--- config.mk ---
export PLATFORM = ihp-sg13g2
export DESIGN_NAME = peripheral_mutex_n_flat
export DESIGN_NICKNAME = d
export VERILOG_FILES = /design/src/rtl/peripheral_mutex_n_if.sv /design/src/rtl/peripheral_mutex_n.sv /design/src/flat_wrapper.sv
export SDC_FILE = /design/constraint.sdc
export NUM_CORES = 1
export LEC_CHECK = 0
export ABC_AREA = 1
export BUFFER_PORTS_ARGS = -buffer_cell sg13g2_buf_1
export CORE_MARGIN = 20
export CORE_UTILIZATION = 52
export DETAILED_ROUTE_END_ITERATION = 12
export PLACE_DENSITY = 0.87
export SLEW_MARGIN = 20
export SYNTH_ARGS = -nofsm -noshare
export SYNTH_HDL_FRONTEND = slang
export SYNTH_SLANG_ARGS = --single-unit
--- constraint.sdc ---
create_clock -name CLK -period 3.14 [get_ports CLK]
set_clock_uncertainty 0.15 [all_clocks]
set_input_delay 0.628 -clock CLK [delete_from_list [all_inputs] [get_ports CLK]]
set_output_delay 0.628 -clock CLK [all_outputs]
set_load 0.005 [all_outputs]
--- src/rtl/peripheral_mutex_n_if.sv ---
// Operation/peripheral bus between the requesting nodes and peripheral_mutex_n.
// master = node side (drives operation words), slave = arbiter side.
interface peripheral_mutex_n_if #(
   parameter int NUM_NODES = 4,
   parameter int OP_WIDTH  = 16,
   parameter int OUT_WIDTH = 8
);
   localparam int IW = (NUM_NODES > 1) ? $clog2(NUM_NODES) : 1;

   logic [NUM_NODES*OP_WIDTH-1:0] in_op;
   logic [OUT_WIDTH-1:0]          out_peripheral;
   logic                          locked;
   logic [IW-1:0]                 owner;
   logic                          timeout_pulse;

   modport master (
      output in_op,
      input  out_peripheral,
      input  locked,
      input  owner,
      input  timeout_pulse
   );

   modport slave (
      input  in_op,
      output out_peripheral,
      output locked,
      output owner,
      output timeout_pulse
   );
endinterface

--- src/rtl/peripheral_mutex_n.sv ---
// N-node priority/round-robin mutex in front of a single peripheral driver.
// Optional hold-timeout watchdog enabled by defining PERIPH_MUTEX_TIMEOUT_EN.
module peripheral_mutex_n #(
   parameter int         NUM_NODES    = 4,
   parameter int         OP_WIDTH     = 16,
   parameter int         OUT_WIDTH    = 8,
   parameter logic [3:0] FUNC_TAG     = 4'b1010,
   parameter int         HOLD_TIMEOUT = 1024
) (
   input logic                 CLK,
   input logic                 RST,
   peripheral_mutex_n_if.slave bus
);
   localparam int IW = (NUM_NODES > 1) ? $clog2(NUM_NODES) : 1;

   localparam logic [0:0] ST_IDLE = 1'b0;
   localparam logic [0:0] ST_HELD = 1'b1;

   if ((NUM_NODES < 2) || (NUM_NODES > 16) || (OP_WIDTH < 16) ||
       (OUT_WIDTH > OP_WIDTH) || (HOLD_TIMEOUT < 2)) begin : g_bad_cfg
      $error("peripheral_mutex_n: illegal parameter combination");
   end

   // Control words need {F, FUNC_TAG} in [15:8] and zeros above bit 15.
   function automatic logic is_ctrl(input logic [OP_WIDTH-1:0] w);
      return ((w >> 32'd16) == {OP_WIDTH{1'b0}}) &&
             (w[15:12] == 4'hF) && (w[11:8] == FUNC_TAG);
   endfunction

   function automatic logic is_start(input logic [OP_WIDTH-1:0] w);
      return is_ctrl(w) && (w[7:4] == 4'h0) && (w[3:0] != 4'h0);
   endfunction

   function automatic logic is_stop(input logic [OP_WIDTH-1:0] w);
      return is_ctrl(w) && (w[7:0] == 8'hFF);
   endfunction

   function automatic logic is_null(input logic [OP_WIDTH-1:0] w);
      return (w == {OP_WIDTH{1'b0}});
   endfunction

   logic [0:0]           state_r;
   logic [IW-1:0]        owner_r;
   logic [IW-1:0]        rr_ptr_r;
   logic [OUT_WIDTH-1:0] out_r;
   logic                 locked_r;

   logic [NUM_NODES-1:0] req_s;
   logic [3:0]           prio_s [NUM_NODES];
   logic [3:0]           best_prio_s;
   logic                 win_found_s;
   logic [IW-1:0]        win_idx_s;
   logic [IW-1:0]        rr_next_s;
   logic [OP_WIDTH-1:0]  owner_word_s;
   logic                 own_start_s;
   logic                 own_stop_s;
   logic                 own_null_s;
   logic                 timeout_hit_s;

   // Requester decode and highest requested priority
   always_comb begin
      best_prio_s = 4'h0;
      for (int k = 0; k < NUM_NODES; k++) begin
         req_s[k]  = is_start(bus.in_op[k*OP_WIDTH +: OP_WIDTH]);
         prio_s[k] = bus.in_op[k*OP_WIDTH +: 4];
         if (req_s[k] && (prio_s[k] > best_prio_s)) begin
            best_prio_s = prio_s[k];
         end else begin
            best_prio_s = best_prio_s;
         end
      end
   end

   // First top-priority requester at or after rr_ptr, wrapping upward
   always_comb begin
      int idx;
      idx         = 0;
      win_found_s = 1'b0;
      win_idx_s   = {IW{1'b0}};
      for (int i = 0; i < NUM_NODES; i++) begin
         idx = int'(rr_ptr_r) + i;
         idx = (idx >= NUM_NODES) ? (idx - NUM_NODES) : idx;
         if (!win_found_s && req_s[idx] && (prio_s[idx] == best_prio_s)) begin
            win_found_s = 1'b1;
            win_idx_s   = IW'(idx);
         end else begin
            win_found_s = win_found_s;
         end
      end
      rr_next_s = (win_idx_s == IW'(NUM_NODES - 1)) ? {IW{1'b0}} : (win_idx_s + IW'(1));
   end

   // Only the holder's word matters while HELD
   always_comb begin
      owner_word_s = bus.in_op[int'(owner_r)*OP_WIDTH +: OP_WIDTH];
      own_start_s  = is_start(owner_word_s);
      own_stop_s   = is_stop(owner_word_s);
      own_null_s   = is_null(owner_word_s);
   end

`ifdef PERIPH_MUTEX_TIMEOUT_EN
   localparam int CW = $clog2(HOLD_TIMEOUT);

   logic [CW-1:0] idle_cnt_r;
   logic          timeout_pulse_r;

   assign timeout_hit_s = (state_r == ST_HELD) && own_null_s &&
                          (idle_cnt_r == CW'(HOLD_TIMEOUT - 1));

   // Null-word run counter; anything but a continuing null run clears it
   always_ff @(posedge CLK) begin
      if (RST) begin
         idle_cnt_r      <= {CW{1'b0}};
         timeout_pulse_r <= 1'b0;
      end else begin
         timeout_pulse_r <= timeout_hit_s;
         if ((state_r == ST_HELD) && own_null_s && !timeout_hit_s) begin
            idle_cnt_r <= idle_cnt_r + CW'(1);
         end else begin
            idle_cnt_r <= {CW{1'b0}};
         end
      end
   end

   assign bus.timeout_pulse = timeout_pulse_r;
`else
   assign timeout_hit_s     = 1'b0;
   assign bus.timeout_pulse = 1'b0;
`endif

   // Lock FSM and registered peripheral drive
   always_ff @(posedge CLK) begin
      if (RST) begin
         state_r  <= ST_IDLE;
         owner_r  <= {IW{1'b0}};
         rr_ptr_r <= {IW{1'b0}};
         out_r    <= {OUT_WIDTH{1'b0}};
         locked_r <= 1'b0;
      end else begin
         case (state_r)
            ST_IDLE: begin
               out_r <= {OUT_WIDTH{1'b0}};
               if (win_found_s) begin
                  owner_r  <= win_idx_s;
                  rr_ptr_r <= rr_next_s;
                  locked_r <= 1'b1;
                  state_r  <= ST_HELD;
               end
            end
            ST_HELD: begin
               if (own_stop_s) begin
                  locked_r <= 1'b0;
                  state_r  <= ST_IDLE;
               end else if (timeout_hit_s) begin
                  out_r    <= {OUT_WIDTH{1'b0}};
                  locked_r <= 1'b0;
                  state_r  <= ST_IDLE;
               end else if (own_start_s) begin
                  out_r <= {OUT_WIDTH{1'b0}};
               end else if (!own_null_s) begin
                  out_r <= owner_word_s[OUT_WIDTH-1:0];
               end
            end
            default: begin
               out_r    <= {OUT_WIDTH{1'b0}};
               locked_r <= 1'b0;
               state_r  <= ST_IDLE;
            end
         endcase
      end
   end

   assign bus.out_peripheral = out_r;
   assign bus.locked         = locked_r;
   assign bus.owner          = owner_r;
endmodule

--- src/flat_wrapper.sv ---
// flat-port wrapper written by rule: the top's interface ports become plain ports
module peripheral_mutex_n_flat 
#(
   parameter int         NUM_NODES    = 4,
   parameter int         OP_WIDTH     = 16,
   parameter int         OUT_WIDTH    = 8,
   parameter logic [3:0] FUNC_TAG     = 4'b1010,
   parameter int         HOLD_TIMEOUT = 1024
)
  (CLK, RST, bus_in_op, bus_out_peripheral, bus_locked, bus_owner, bus_timeout_pulse);
  peripheral_mutex_n_if #(.NUM_NODES(NUM_NODES), .OP_WIDTH(OP_WIDTH), .OUT_WIDTH(OUT_WIDTH)) bus_i ();
  input logic CLK;
  input logic RST;
  input wire logic [$bits(bus_i.in_op)-1:0] bus_in_op;
  output wire logic [$bits(bus_i.out_peripheral)-1:0] bus_out_peripheral;
  output wire logic [$bits(bus_i.locked)-1:0] bus_locked;
  output wire logic [$bits(bus_i.owner)-1:0] bus_owner;
  output wire logic [$bits(bus_i.timeout_pulse)-1:0] bus_timeout_pulse;
  assign bus_i.in_op = bus_in_op;
  assign bus_out_peripheral = bus_i.out_peripheral;
  assign bus_locked = bus_i.locked;
  assign bus_owner = bus_i.owner;
  assign bus_timeout_pulse = bus_i.timeout_pulse;
  peripheral_mutex_n #(.NUM_NODES(NUM_NODES), .OP_WIDTH(OP_WIDTH), .OUT_WIDTH(OUT_WIDTH), .FUNC_TAG(FUNC_TAG), .HOLD_TIMEOUT(HOLD_TIMEOUT)) u_core (.CLK(CLK), .RST(RST), .bus(bus_i));
endmodule
# Yosys cells after proc, flatten, opt, wreduce, memory -nomap -nowiden
# Index checks and enable logic that the tools add are counted.
[classes]
add_sub_neg = 8
multipliers = 0
div = 0
order_cmp = 16
eq_ne = 20
shift = 1
muxes = 51
bitwise = 5
n_reduce_logical = 44
[op_table]
columns = ["cell", "count"]
rows = [
  ["greater-or-equal comparator 32 x 3 -> 1 bit (second input constant)", 4],
  ["less-than comparator 32 x 4 -> 1 bit (second input constant)", 4],
  ["two-way mux 32 bit", 4],
  ["NOT 32 bit", 4],
  ["greater-or-equal comparator 32 x 4 -> 1 bit (second input constant)", 3],
  ["subtractor 32 x 4 -> 32 bit (second input constant)", 3],
  ["variable part select 64 x 7 -> 16 bit", 1],
  ["two-way mux 4 bit", 12],
  ["== test 4 bit (second input constant)", 10],
  ["binary-select mux 4 bit (select 2 bit)", 4],
  ["logical AND 1 bit", 27],
  ["two-way mux 8 bit", 3],
  ["logical NOT 4 bit", 5],
  ["nonzero test 4 bit", 5],
  ["== test 4 bit", 4],
  ["logical NOT 16 bit", 1],
  ["two-way mux 1 bit", 16],
  ["one-hot mux 8 bit (2 select lines)", 1],
  ["greater-than comparator 4 bit", 3],
  ["two-way mux 2 bit", 5],
  ["binary-select mux 1 bit (select 2 bit)", 4],
  ["== test 8 bit (second input constant)", 1],
  ["adder 2 x 2 -> 3 bit (second input constant)", 2],
  ["AND reduction 2 bit", 3],
  ["other kinds (12)", 16],
]
[word_totals]
regBits = 14
latch_bits = 0
ramBits = 0
mem_bits_ro = 0
output_inout_bits = 12
mem_count = 0

# Depth between registers and ports, before layout
[logic_depth]
ltp_word = 32
mapped_depth = 37
mapped_depth_nobuf = 37

# Least setup slack after synthesis
# Ideal clock, no wire load.
[synth_timing]
kind = "input to register"
startpoint = "input port bus_in_op[29]"
endpoint = "register u_core.rr_ptr_r[1]"
arrival_ns = 2.858
path_slack_ns = 0.015
stages = 30
path_buffers = 1
cell_sequence = "inv_1 -> nor4_1 -> nand4_1 -> buf_2 -> nor2_1 -> nand3_1 -> nand3_1 -> nand2_1 -> nor2b_2 -> nand2_1 -> nand2_2 -> nand2_2 -> o21ai_1 -> inv_2 -> a21oi_2 -> nand2_2 -> nand2_2 -> nand2_2 -> nand2_2 -> nand2_1 -> nand2_1 -> nand2_1 -> nor2_1 -> nor2_2 -> nand3_1 -> nand2_2 -> nor2b_2 -> nand3_1 -> nand2_1 -> nor2_2"
[synth_via]
elab_chain_cells = 29
word_cells_on_any_way = 50
[synth_rtl]
columns = ["item", "line", "source"]
rows = [
  ["start, declared", "flat_wrapper.sv:14", "input wire logic [$bits(bus_i.in_op)-1:0] bus_in_op;"],
  ["== test 4 bit *", "peripheral_mutex_n.sv:27", "(w[15:12] == 4'hF) && (w[11:8] == FUNC_TAG);"],
  ["logical AND 1 bit *", "peripheral_mutex_n.sv:27", ""],
  ["logical AND 1 bit * (2 in a row)", "peripheral_mutex_n.sv:31", "return is_ctrl(w) && (w[7:4] == 4'h0) && (w[3:0] != 4'h0);"],
  ["logical AND 1 bit", "peripheral_mutex_n.sv:66", "if (req_s[k] && (prio_s[k] > best_prio_s)) begin"],
  ["two-way mux 4 bit", "peripheral_mutex_n.sv:66", ""],
  ["greater-than comparator 4 bit", "peripheral_mutex_n.sv:66", ""],
  ["logical AND 1 bit", "peripheral_mutex_n.sv:66", ""],
  ["two-way mux 4 bit", "peripheral_mutex_n.sv:66", ""],
  ["(+10 left out)", "-", ""],
  ["logical NOT 1 bit", "peripheral_mutex_n.sv:83", "if (!win_found_s && req_s[idx] && (prio_s[idx] == best_prio_s)) begin"],
  ["logical AND 1 bit (2 in a row)", "peripheral_mutex_n.sv:83", ""],
  ["two-way mux 1 bit", "peripheral_mutex_n.sv:83", ""],
  ["logical NOT 1 bit", "peripheral_mutex_n.sv:83", ""],
  ["logical AND 1 bit (2 in a row)", "peripheral_mutex_n.sv:83", ""],
  ["two-way mux 2 bit", "peripheral_mutex_n.sv:83", ""],
  ["adder 2 x 1 -> 2 bit / == test 2 bit (equally long branches)", "peripheral_mutex_n.sv:90", "rr_next_s = (win_idx_s == IW'(NUM_NODES - 1)) ? {IW{1'b0}} : (win_idx_s + IW'(1));"],
  ["two-way mux 2 bit", "peripheral_mutex_n.sv:90", ""],
  ["end signal, assigned", "peripheral_mutex_n.sv:136", "rr_ptr_r <= {IW{1'b0}};"],
  ["end signal, assigned", "peripheral_mutex_n.sv:145", "rr_ptr_r <= rr_next_s;"],
  ["end, declared", "peripheral_mutex_n.sv:44", "logic [IW-1:0] rr_ptr_r;"],
]
# Mark *: on every way between the ends. The rest lies on a longest branch, timed or not. The select of a mux whose other input is x is not followed.
# A chain may end at the register's enable or synchronous reset.

# Worst setup path in the final report
[layout_timing]
startpoint = "input port bus_in_op[15]"
endpoint = "register u_core.rr_ptr_r[1]"
[layout_via]
elab_chain_cells = 32
word_cells_on_any_way = 53
[layout_rtl]
columns = ["item", "line"]
rows = [
  ["== test 4 bit *", "peripheral_mutex_n.sv:27"],
  ["logical AND 1 bit *", "peripheral_mutex_n.sv:27"],
  ["logical AND 1 bit * (2 in a row)", "peripheral_mutex_n.sv:31"],
  ["logical AND 1 bit", "peripheral_mutex_n.sv:66"],
  ["two-way mux 4 bit", "peripheral_mutex_n.sv:66"],
  ["greater-than comparator 4 bit", "peripheral_mutex_n.sv:66"],
  ["logical AND 1 bit", "peripheral_mutex_n.sv:66"],
  ["two-way mux 4 bit", "peripheral_mutex_n.sv:66"],
  ["(+13 left out)", "-"],
  ["logical NOT 1 bit", "peripheral_mutex_n.sv:83"],
  ["logical AND 1 bit (2 in a row)", "peripheral_mutex_n.sv:83"],
  ["two-way mux 1 bit", "peripheral_mutex_n.sv:83"],
  ["logical NOT 1 bit", "peripheral_mutex_n.sv:83"],
  ["logical AND 1 bit (2 in a row)", "peripheral_mutex_n.sv:83"],
  ["two-way mux 2 bit", "peripheral_mutex_n.sv:83"],
  ["adder 2 x 1 -> 2 bit / == test 2 bit (equally long branches)", "peripheral_mutex_n.sv:90"],
  ["two-way mux 2 bit", "peripheral_mutex_n.sv:90"],
]
# Marked as above.

==> results.toml <==
[flow_run]
maxCapViolCount = 0

[die]
die_h_um = 141
placeableCoreArea_mm2 = 0.00991
chipWidth_um = 141
ios = 78
num_tap_cells = 0
dieArea_mm2 = 0.0199
initial_utilization_pct = 53.6
core.rowCount = 26

[drt]
wl_um = 18300
wl_metal3_um = 7110
drt-metal2-wl_um = 7960
wire_per_inst_um = 23.3
dr.pass1.iters = 5
vias = 5069
via_per_inst = 6.47
ant_nets = 0
wl_metal4_um = 3140
drt_iter0_drc = 683
drc = 0

[status]
violations = "negative setup slack"
run_status = "finished, violations left"

[timing]
post-route-period-util_pct = 118
setup_viol = 6
max_slew.worst_pin.slew_ps = 432
hold_violations = 0
final_max_slew_viol_count = 0
rsz0062_at_grt = "true"
drv_fanout = 0
relSlewSlack_pct = 82.8
fmax_ghz = 0.270
period_minus_slack_ps = 3710
final.setup.worst_slack_ps = -567

[synth]
avgSynthCellArea_um2 = 9.55
yosys_warnings = 1
synth_cell_types = 32
synth_cells = 556
ys_seq_area_share_pct = 12.9
ys_ff_latch = 14
synthFlopType = "dfrbpq_1"
synth_area_mm2 = 0.00531

[critical_path]
cpPeakStageDelay_ps = 190
cpMostUsedCell = "nand2_2"
crit_slowest_cell = "nand3_1"
cp_max_fo = 7
reg2reg_setup_slack_ps = 700
crit_path_start_kind = "input port"
cp.arrival_ps = 3620
worst_setup_path_end_kind = "flop"
worst-setup-path-type = "in2reg"
cp.required_ps = 3060

[finish]
fin_area_mm2 = 0.00727
mostFrequentLayoutCell = "buf_1"
final_cells = 784
antenna-diode-count = 0
final_nets = 852
nFillCells = 462
most-common-layout-cells = "226 x buf_1, 96 x nand2_1, 64 x inv_1, 50 x nand2_2, 46 x nand3_1"
drive_gt1_share_pct = 13.8
area_growth_pct = 37.0

[pwr]
p_int_mw = 0.332
ir_worst_vdd_v = 0.00120
clockPowerShare_pct = 16.5
power_density_mw_per_mm2 = 62.2
power_frac_comb_pct = 30.4
switching_power_mw = 0.120
sw_frac_of_total_pct = 26.6
power.share.sequential_pct = 53.1
p_leak_nw = 211

[cts]
clk_latency_ps = 180
cts_htree_levels = 1
cts_root_buf = "buf_4"
cts.sinks = 14
ctsHoldBuffers = 0
cts.reportedPaths.clkPinSlew_ps = 50
cts_buffers = 3
cts_tree = "built"
clockBufferDepth = 2

[hold_path]
hold_path.class = "reg2reg"

[global_routing]
antenna_found_initial = 0
grt_max_degree = 9
grt_pass1_wl_um = 26800
gr-total-overflow = 0
grt_pass1_vias = 4401
track_usage_pct = 11.6

[placement]
gp_congestion = 0.605
dp_slack_ps = -476
hpwl_um = 13800
place_area_mm2 = 0.00663
dpl.cell_count = 740
portBuffers = 76
-- worst max-delay path, delay by kind of cell --
family | cells | cell delay, ps
simple gates | 33 | 2680
buf+inv | 4 | 340
-- flip-flops by register name, indices dropped and copies added (netlist names) --
register / count
u_core.rr_ptr_r: 2
u_core.bus.locked: 1
u_core.bus.out_peripheral: 8
u_core.state_r: 1
u_core.bus.owner: 2
-- cell families after synthesis --
logic type	after synthesis	share of synthesized area (%)
other cells	2	0.273
compound gates	114	21.3
flops	14	12.9
simple gates	322	52.1
mux	5	1.71
buf+inv	99	11.7
-- metal layers --
metal / share of wire, % / track usage (%)
Metal2: 44 / 30.8
Metal3: 39 / 16.1
Metal4: 17 / 1.43
Metal5: 0.45 / 0
-- power groups by stage --
| stage | clock network [mW] | logic, mW | registers, mW |
|---|---|---|---|
| detailed placement | 0 | 0.116 | 0.244 |
| CTS | 0.0752 | 0.120 | 0.240 |
| global placement | 0 | 0.112 | 0.244 |
| global route | 0.0813 | 0.148 | 0.240 |
| finish | 0.0748 | 0.137 | 0.240 |
| floorplan | 0 | 0.0592 | 0.244 |
-- area by class of cell --
class	count	area (um^2)	share of cell area, %
sequential	14	686	9.43
clock buffer	3	43.5	0.599
tie	15	109	1.50
inverter	73	417	5.74
multi-input combinational	441	4150	57.1
timing repair buffer	238	1870	25.6
-- stage by stage --
stage | total power, mW | utilization, % | TNS (ps) | hold slack, ps
finish | 0.452 | 73.4 | -2900 | 142
CTS | 0.435 | 70.8 | -976 | 146
detailed placement | 0.359 | 66.9 | -2550 | 131
global route | 0.469 | 73.4 | -4470 | 168
global placement | 0.355 | 66.9 | -1210 | 128
floorplan | 0.303 | - | 0 | 123
-- path summary, 6_finish.rpt --
check                                            startpoint                                         to  cells after the start
setup / recovery                              bus_in_op[15]            u_core.rr_ptr_r[1]$_SDFFE_PP0P_                     37
setup reg to reg           u_core.bus.owner[0]$_SDFFE_PP0P_  u_core.bus.out_peripheral[1]$_SDFFE_PP0P_                     13
hold reg to reg   u_core.bus.out_peripheral[2]$_SDFFE_PP0P_  u_core.bus.out_peripheral[2]$_SDFFE_PP0P_                      2
hold / removal    u_core.bus.out_peripheral[2]$_SDFFE_PP0P_  u_core.bus.out_peripheral[2]$_SDFFE_PP0P_                      2
-- cell usage after synthesis, drive strengths merged (2+ instances only) --
master	instances	area, um^2
nand2	146	1140
inv	73	415
nor2	61	486
nand3	46	417
o21ai	43	390
a21oi	41	383
buf	26	207
a22oi	18	195
nor2b	17	172
nand4	15	163
dfrbpq	14	686
nor4	14	152
nor3	11	99.8
a21o	7	88.9
a221oi	5	72.6
mux2	5	90.7
and2	4	36.3
nand2b	4	41.7
nand3b	2	25.4
-- repair_timing --
action,4_1_cts,5_1_grt
endpoints found under the hold margin,0,0
pin swaps,32,35
gates resized for setup,30,31
setup buffers,31,14
endpoints found under the setup margin,6,6
No activity file was read; power rests on OpenSTA's default activity.
